==> src/rtl/ila_scan_checker_lane_cmp.sv <==
// Combinational masked compare of one group of LANES entries: hit vector,
// hit count, and the offset/values of the lowest-numbered hit.
module ila_lane_cmp #(
  parameter int LANES = 1,
  parameter int WIDTH = 32,
  localparam int HC_W  = $clog2(LANES + 1),
  localparam int OFF_W = (LANES > 1) ? $clog2(LANES) : 1
) (
  input  logic [LANES-1:0][WIDTH-1:0] obs_i,
  input  logic [LANES-1:0][WIDTH-1:0] exp_i,
  input  logic [LANES-1:0][WIDTH-1:0] mask_i,
  input  logic                        skip_first_i,
  output logic [LANES-1:0]            hit_vec_o,
  output logic [HC_W-1:0]             hit_cnt_o,
  output logic [OFF_W-1:0]            low_off_o,
  output logic [WIDTH-1:0]            low_obs_o,
  output logic [WIDTH-1:0]            low_exp_o
);

  for (genvar gi = 0; gi < LANES; gi++) begin : g_hit
    if (gi == 0) begin : g_first
      assign hit_vec_o[gi] = (((obs_i[gi] ^ exp_i[gi]) & mask_i[gi]) != '0) && !skip_first_i;
    end else begin : g_rest
      assign hit_vec_o[gi] = ((obs_i[gi] ^ exp_i[gi]) & mask_i[gi]) != '0;
    end
  end

  // Walk downwards so the last assignment wins with the lowest hit offset.
  always_comb begin
    hit_cnt_o = '0;
    low_off_o = '0;
    low_obs_o = '0;
    low_exp_o = '0;
    for (int l = LANES - 1; l >= 0; l--) begin
      if (hit_vec_o[l]) begin
        hit_cnt_o = hit_cnt_o + HC_W'(1);
        low_off_o = OFF_W'(l);
        low_obs_o = obs_i[l];
        low_exp_o = exp_i[l];
      end
    end
  end

endmodule

==> config.mk <==
export PLATFORM = ihp-sg13g2
export DESIGN_NAME = ila_lane_cmp
export DESIGN_NICKNAME = d
export VERILOG_FILES = /design/src/rtl/ila_scan_checker_lane_cmp.sv
export SDC_FILE = /design/constraint.sdc
export NUM_CORES = 1
export LEC_CHECK = 0
export ABC_AREA = 1
export BUFFER_PORTS_ARGS = -buffer_cell sg13g2_buf_2
export CAP_MARGIN = 5
export CORE_MARGIN = 20
export CORE_UTILIZATION = 34
export DETAILED_ROUTE_END_ITERATION = 10
export PLACE_DENSITY = 0.8
export SLEW_MARGIN = 15
export SYNTH_ARGS = -nofsm -noshare
export SYNTH_HDL_FRONTEND = slang
export SYNTH_SLANG_ARGS = --single-unit
export TNS_END_PERCENT = 100
==> constraint.sdc <==
create_clock -name vclk -period 0.95
set_input_delay 0.1425 -clock vclk [all_inputs]
set_output_delay 0.1425 -clock vclk [all_outputs]
set_load 0.02 [all_outputs]
==> metrics.cfg, run 1 <==
[critical_path]
path_class = input pin to output port
crit_arrival_ns = 1.20
worstSetupEndpointType = output port
cp_max_fo = 8
cp.required_ns = 0.81
setup.worst_path.start_class = input pin

[die]
start_util_pct = 35.9
fp-row-count = 20
die_w_um = 119
io_pins = 164
core_um2 = 5950
nWellTaps = 0
die_h_um = 119
dieArea_um2 = 14200

[global_routing]
grt_antenna_before_repair = 0
grt_max_degree = 9
grt-ovfl-total = 0
track_usage_pct = 10.1
grt_pass1_vias = 1990
grt_pass1_wl_mm = 15.3

[pwr]
cell_internal_pwr_uw = 634
maxPowerGroup = combinational logic
power.density_nw_per_um2 = 199
p_comb_share_pct = 100.0
powerSeq_uw = 0
sw_frac_of_total_pct = 38.8
comb_cell_power_uw = 1040
peakVddDrop_uv = 2450
p_switching_uw = 402
total_power_uw = 1040
pwr-share-seq_pct = 0
leakagePower_uw = 0.131

[placement]
numPortBuffers = 163
routabilityCongestion = 0.617
hpwl_mm = 8.24

[routing]
postRouteAntennaNets = 0
wl_metal4_um = 286
wl_per_cell_um = 27.6
wl_metal3_mm = 4.03
wirelength_metal2_mm = 7.26
totalWireLength_mm = 11.6
top_layer = Metal4
vias = 2008
drc_errors = 0
viasPerCell = 4.79
drt_iter0_drc = 92
drtPass1Iterations = 4

[cells_and_area]
finish.utilization_pct = 87.4
clkbuf_count = 0
drive_above_1_share_pct = 61.6
syn2layout_area_growth_pct = 143
final-seq-area_um2 = 0
insertedDiodeCount = 0
seq_cells = 0
fin_nets = 518

[worst_hold_path]
hp-class = input pin to output port
hold_depth = 3
min_from = exp_i[16]
holdPathEnd = low_exp_o[16]

[synthesis]
ys.warnings.count = 0
synth_compound_area_share_pct = 1.27
synth_comb_area_leader = simple AND/OR/NAND/NOR gates
avgSynthCellArea_um2 = 10.5
yosysTopAreaCell = nor2b_2
yosys.cell_count.top_type = nand2_1
syn_inst = 203
synth_nets = 300
yosys.area_share.simple_pct = 71.4
yosysUniqueCellTypes = 16
synth_xor_xnor_area_share_pct = 9.51
yosysTopAreaCellShare_pct = 29.1
ys_seq_area_share_pct = 0
netlist_top_cells_area = nor2b_2 (29%), nand2_1 (19%), buf_16 (13%)
syn_area_um2 = 2140
synthMuxAreaShare_pct = 0
synthTopCellsByCount = nand2_1 (55), nor2b_2 (49), nor2b_1 (16)

[timing]
drv_fanout = 0
fmax_mhz = 746
rsz0062_at_grt = yes
hold_viol = 0
maxSlewViolCount = 0
setup_ws_ns = -0.390
finalSetupViolCount = 66
worst_slew_pin_slew_ns = 0.119
max_slew_margin_pct = 95.3
period_needed_ns = 1.34
finalCritPeriodShare_pct = 141

[job]
cap_violations = 0

[status]
status = finished with violations
violations = negative setup slack

power by group through the flow:
| stage | sequential [uW] | clock, uW | combinational (uW) |
|---|---|---|---|
| after global routing | 0 | 0 | 1090 |
| after CTS | 0 | 0 | 968 |
| after detailed placement | 0 | 0 | 718 |
| after global placement | 0 | 0 | 699 |
| after floorplan | 0 | 0 | 399 |
per-layer routing:
layer   vias to the layer above  GRT usage (%)
Metal5                        -              0
Metal4                        0         0.0340
Metal3                       44           12.2
Metal2                      924           30.6
Metal1                     1040              -
worst max-delay path by stage:
stage | to | start | cells after the start
6_report | low_obs_o[0] | exp_i[31] | 14
5_1_grt | low_exp_o[7] | exp_i[31] | 14
4_1_cts | low_obs_o[6] | obs_i[13] | 14
3_5_place_dp | low_obs_o[7] | exp_i[27] | 14
3_3_place_gp | low_obs_o[24] | exp_i[27] | 12
2_1_floorplan | hit_vec_o | exp_i[3] | 12
through the flow:
| step | setup TNS [ns] | setup WS [ns] | hold WS [ns] | cells | instance area (um^2) |
|---|---|---|---|---|---|
| CTS | -16.09 | -0.277 | 0.500 | 418 | 5040 |
| finish | -22.64 | -0.390 | 0.500 | 419 | 5200 |
| global route | -26.57 | -0.449 | 0.507 | 419 | 5200 |
| global placement | -18.82 | -0.359 | 0.507 | 414 | 3900 |
| detailed placement | -20.97 | -0.515 | 0.508 | 415 | 3910 |
| floorplan | -1.19 | -0.0697 | 0.371 | 203 | 2190 |
what timing repair did:
item,CTS,global route
pin swaps,19,8
setup endpoints to repair,66,66
resized for setup,89,21
hold buffers,0,0
gates cloned,0,0
setup buffers,3,2
area by class of cell:
| class | instances | area, um^2 |
|---|---|---|
| timing repair buffer | 225 | 3240 |
| multi-input combinational | 179 | 1870 |
| fill | 209 | 748 |
| inverter | 14 | 94.3 |
| tie | 1 | 7.26 |
worst max-delay path, stage by stage:
cell	delay [ns]
buf_2	0.07
xor2_1	0.11
nand2_1	0.06
nand2_1	0.09
nor2_2	0.10
nand2_2	0.08
nor2_2	0.07
nand2_2	0.05
nand2_2	0.06
buf_8	0.10
buf_16	0.07
buf_16	0.07
nor2b_1	0.03
buf_2	0.10
cell families (layout without fill, tap and decap cells):
family          count (synthesis)  count (layout)
other cells                     1               1
compound gates                  3               3
simple gates                  162             162
xor+xnor                       14              14
buf+inv                        23             239
placed cells by master, fill, tap and decap left out, types with 11 or more instances in the layout:
cell type / n
buf_2: 101
buf_1: 49
buf_8: 66
nor2b_2: 60
xor2_1: 14
inv_1: 12
nand2_2: 11
nand3_1: 14
nand2_1: 45
No activity file was read; power rests on OpenSTA's default activity.
==> run 2: changes to the inputs <==
TNS_END_PERCENT = 20   (was 100)
==> metrics.cfg, run 2 (synthesized netlist as in run 1, its figures left out) <==
[timing]
drv_fanout = 0
fmax_mhz = 764
finalSetupTns_ns = -19.02
max_slew_margin_pct = 95.0
finalCritPeriodShare_pct = 138
setup_ws_ns = -0.358
hold_viol = 0
maxSlewViolCount = 0
rsz0062_at_grt = yes
period_needed_ns = 1.31
hold_ws_ns = 0.502
worst_slew_pin_slew_ns = 0.125
finalSetupViolCount = 66

[placement]
routabilityCongestion = 0.626
placed_cell_area_um2 = 3900
placed_cells = 410
hpwl_mm = 8.15
numPortBuffers = 163

[routing]
wl_metal3_mm = 4.35
vias = 2104
postRouteAntennaNets = 0
drtPass1Iterations = 4
drt_iter0_drc = 129
wl_metal4_um = 765
drc_errors = 0
wl_per_cell_um = 30.0
wirelength_metal2_mm = 7.38
totalWireLength_mm = 12.5
viasPerCell = 5.06

[cells_and_area]
mostFrequentLayoutCells = buf_2 (88), buf_8 (80), nor2b_2 (59)
fillers = 153
final_area_um2 = 5420
final-seq-area_um2 = 0
clkbuf_count = 0
fin_nets = 515
instances_no_fill = 416
insertedDiodeCount = 0
final_common_cell = buf_2
syn2layout_area_growth_pct = 154
seq_cells = 0
drive_above_1_share_pct = 64.4

[pwr]
sw_frac_of_total_pct = 38.6
p_switching_uw = 426
pwr-share-seq_pct = 0
p_comb_share_pct = 100.0
leakagePower_uw = 0.133
cell_internal_pwr_uw = 677
comb_cell_power_uw = 1100
powerSeq_uw = 0
maxPowerGroup = combinational logic
power.density_nw_per_um2 = 203
peakVddDrop_uv = 2040

[critical_path]
worst_path_max_delay_cell = buf_2
crit_chain = buf_2, xor2_1, nand2_1, nand2_2, nor2_2, nand2_2, nor2_2, nand2_2, nand2_2, buf_8, buf_1, nor2b_1, buf_2
crit_arrival_ns = 1.17
path_class = input pin to output port
crit_top_cell = nand2_2
cp.required_ns = 0.81
cp_top_family = simple AND/OR/NAND/NOR gates
cp_max_fo = 7
max_stage_delay_ns = 0.13
worstSetupEndpointType = output port
cp_num_buf_inv = 4
setup.worst_path.start_class = input pin

[die]
die_h_um = 119
core_um2 = 5950
fp-row-count = 20
io_pins = 164
dieArea_um2 = 14200
nWellTaps = 0
die_w_um = 119
start_util_pct = 35.9

[worst_hold_path]
hp-class = input pin to output port

[global_routing]
busiest_layer = Metal2
grt_use_metal3_pct = 12.2
grt_pass1_vias = 1861
metal2_usage_pct = 28.0
grt_antenna_before_repair = 0
grt_max_degree = 9
grt_pass1_wl_mm = 14.8
track_usage_pct = 9.59
metal4_usage_pct = 0.340
grt-ovfl-total = 0

[cts]
cts_hold_buffers = 0

[job]
cap_violations = 0

[status]
status = finished with violations
violations = negative setup slack

run 2: cell types whose count changed in the layout (fill, tap and decap cells not counted):
cell     change
nand2_1      -7
nor2_1       -3
buf_1        -5
nor2b_1      +1
inv_1        +1
buf_8       +14
inv_4        -1
nand2_2      +7
buf_4        +1
buf_2       -13
nor2_2       +3
nor2b_2      -1
run 2: final timing paths:
kind | startpoint | to | cells after the start
setup / recovery | exp_i[30] | low_exp_o[31] | 13
hold / removal | exp_i[16] | low_exp_o[16] | 3
run 2: timing repair:
| action | CTS | global route |
|---|---|---|
| pin swaps | 9 | 36 |
| endpoints found under the setup margin | 66 | 66 |
| setup buffers | 2 | 4 |
| gates resized for setup | 76 | 52 |
run 2: metal layers:
metal | share of wire (%) | vias to the layer above
Metal1 | - | 1033
Metal2 | 59 | 976
Metal3 | 35 | 95
Metal4 | 6.1 | 0
Metal5 | 0 | -
run 2: per-stage QoR:
step | power [uW] | worst slack (ns) | util, %
after global routing | 1150 | -0.422 | 91.1
final | 1100 | -0.358 | 91.1
after CTS | 946 | -0.270 | 82.9
after detailed placement | 717 | -0.310 | 65.6
after floorplan | 394 | -0.0697 | -
after global placement | 701 | -0.292 | 65.6
run 2: area by class of cell:
type | count | area [um^2] | area share [%]
timing repair buffer | 222 | 3430 | 63.2
multi-input combinational | 179 | 1900 | 35.0
inverter | 14 | 88.9 | 1.64
tie | 1 | 7.26 | 0.134
run 2: power groups by stage:
stage | logic, uW | clock network [uW] | registers [uW]
floorplan | 394 | 0 | 0
global placement | 701 | 0 | 0
detailed placement | 717 | 0 | 0
CTS | 946 | 0 | 0
global route | 1150 | 0 | 0
==> run 3: changes to the inputs <==
CORE_UTILIZATION = 38   (was 34)
PLACE_DENSITY = 0.85   (was 0.8)
clock period = 1.25 ns   (was 0.95 ns; I/O delays follow)
==> metrics.cfg, run 3 <==
[synthesis]
syn_area_um2 = 2140
synth_compound_area_share_pct = 1.27
netlist_top_cells_area = nor2b_2 (29%), nand2_1 (19%), buf_16 (13%)
yosysUniqueCellTypes = 16
yosys.area_share.simple_pct = 71.4
yosysTopAreaCellShare_pct = 29.1
yosysTopAreaCell = nor2b_2
syn_inst = 203
yosys.cell_count.top_type = nand2_1
synth_xor_xnor_area_share_pct = 9.51
synthMuxAreaShare_pct = 0
ys.warnings.count = 0
synthTopCellsByCount = nand2_1 (55), nor2b_2 (49), nor2b_1 (16)
avgSynthCellArea_um2 = 10.5
synth_comb_area_leader = simple AND/OR/NAND/NOR gates
ys_seq_area_share_pct = 0
synth_nets = 300

[die]
die_w_um = 115
start_util_pct = 40.0
io_pins = 164
fp-row-count = 19
die_h_um = 115

[timing]
worst_endpoint = low_obs_o[0]
worst_path_end_type = output port

[status]
error = [ERROR DPL-0038] Utilization greater than 100%, impossible to legalize
status = stopped before the end
stop_stage = 5_1_grt

[cts]
cts_hold_buffers = 0

[placement]
numPortBuffers = 163
routabilityCongestion = 0.630
hpwl_mm = 8.26
pre_cts_slack_ns = -0.0709

[global_routing]
grt_max_degree = 9

run 3: cell counts after synthesis:
No cell type changed its count.
run 3: logic make-up after synthesis:
| family | Yosys count |
|---|---|
| AND/OR/NAND/NOR | 162 |
| buffers and inverters | 23 |
| AO/OA/AOI/OAI | 3 |
| XOR/XNOR | 14 |
| other | 1 |
run 3: timing repair:
item,in CTS
resized for setup,62
setup buffers,3
pin swaps,11
cloned,0
setup endpoints to repair,58
run 3: through the flow:
step / std cells / instance area, um^2 / hold WS, ns
2_1_floorplan: 203 / 2140 / 0.461
3_3_place_gp: 410 / 3870 / 0.597
3_5_place_dp: 410 / 3870 / 0.600
4_1_cts: 413 / 4740 / 0.592
==> run 4: changes to the inputs <==
CORE_AREA = 20 20 111 114   (was unset)
CORE_MARGIN = unset   (was 20)
CORE_UTILIZATION = unset   (was 38)
DIE_AREA = 0 0 131 134   (was unset)
PLACE_DENSITY = unset   (was 0.85)
PLACE_DENSITY_LB_ADDON = 0.15   (was unset)
==> metrics.cfg, run 4 (synthesized netlist as in run 1, its figures left out) <==
[pwr]
p_switching_uw = 285
leakagePower_uw = 0.258
sw_frac_of_total_pct = 37.0
p_comb_share_pct = 100.0
cell_internal_pwr_uw = 485
pwr-share-seq_pct = 0
power.density_nw_per_um2 = 148
comb_cell_power_uw = 770
peakVddDrop_uv = 2140
maxPowerGroup = combinational logic
powerSeq_uw = 0

[die]
die_h_um = 134
start_util_pct = 26.0
core_um2 = 8230
die_w_um = 131
dieArea_um2 = 17600
io_pins = 164
nWellTaps = 0
fp-row-count = 24

[global_routing]
track_usage_pct = 7.10
grt_pass1_vias = 1849
grt-ovfl-total = 0
grt_max_degree = 9
grt_antenna_before_repair = 0
grt_pass1_wl_mm = 13.7

[job]
cap_violations = 0

[worst_hold_path]
holdPathEnd = low_obs_o[9]
hold_depth = 3
min_from = obs_i[9]
hp-class = input pin to output port

[cells_and_area]
mostFrequentLayoutCells = buf_2 (100), buf_8 (64), nor2b_2 (58)
seq_cells = 0
final_common_cell = buf_2
fillers = 471
syn2layout_area_growth_pct = 144
insertedDiodeCount = 0
final-seq-area_um2 = 0
fin_nets = 511
clkbuf_count = 0
multi_input_area_um2 = 1880
drive_above_1_share_pct = 63.8
final_area_um2 = 5210

[timing]
hold_viol = 0
setup_ws_ns = -0.0580
max_slew_margin_pct = 94.8
worst_slew_pin_slew_ns = 0.130
finalSetupViolCount = 64
period_needed_ns = 1.31
maxSlewViolCount = 0
rsz0062_at_grt = yes
drv_fanout = 0
finalCritPeriodShare_pct = 105
fmax_mhz = 765

[routing]
vias = 1712
totalWireLength_mm = 9.77
drtPass1Iterations = 4
drt_iter0_drc = 83
viasPerCell = 4.16
postRouteAntennaNets = 0
wl_per_cell_um = 23.7
drc_errors = 0

[critical_path]
cp-startpoint = exp_i[22]
setup.worst_path.start_class = input pin
worstSetupEndpointType = output port
cp.required_ns = 1.06
cp_max_fo = 8
path_class = input pin to output port
crit_arrival_ns = 1.12

[status]
status = finished with violations
violations = negative setup slack

[cts]
cts_hold_buffers = 0

[placement]
placed_cell_area_um2 = 3880
routabilityCongestion = 0.612
numPortBuffers = 163
hpwl_mm = 8.23
pre_cts_slack_ns = -0.137

-- run 4: worst max-delay path, stage by stage --
cell     delay, ns
buf_2         0.06
xor2_1        0.11
nand2_1       0.07
nand2_1       0.05
nor2_2        0.04
nand2_2       0.03
nor2_2        0.04
nand2_2       0.04
nand2_2       0.12
buf_16        0.13
buf_16        0.08
nor2b_2       0.07
buf_8         0.09
-- run 4: area by class of cell --
class              count  area share [%]
repair buffers       218            62.1
tie cells              1           0.139
inverters             14            1.67
multi-input cells    179            36.0
-- run 4: timing repair --
item,4_1_cts,5_1_grt
setup buffers,1,1
pin swaps,25,13
resized for setup,80,36
endpoints found under the setup margin,66,66
-- run 4: power by group through the flow --
stage	Clock [uW]	Sequential, uW	Combinational [uW]
CTS	0	0	721
floorplan	0	0	295
detailed placement	0	0	545
global route	0	0	816
global placement	0	0	538
-- run 4: routing by layer --
layer	share of wire, %	GRT usage, %	wire length, um
Metal2	59	19.2	5730
Metal4	1.2	0	114
Metal5	0	0	0
Metal3	40	10.5	3920
-- run 4: through the flow --
step                      power, uW  hold slack, ns  setup TNS [ns]  utilization (%)  std cells
after detailed placement        545           0.596           -7.85             47.1        410
final                           770           0.584           -2.62             63.2        412
after CTS                       721           0.591           -2.94             59.7        411
after global placement          538           0.597           -5.91             47.1        410
after global routing            816           0.591           -7.57             63.2        412
after floorplan                 295           0.461               0                -        203
-- run 4: worst max path at each step --
stage                                to  slack [ns]  depth (start not counted)
after detailed placement  low_obs_o[20]       -0.14                         13
after CTS                 low_exp_o[31]       -0.06                         13
after floorplan               hit_vec_o        0.08                         12
final                     low_exp_o[18]       -0.06                         13
after global placement     low_obs_o[0]       -0.10                         13
after global routing      low_obs_o[30]       -0.13                         13
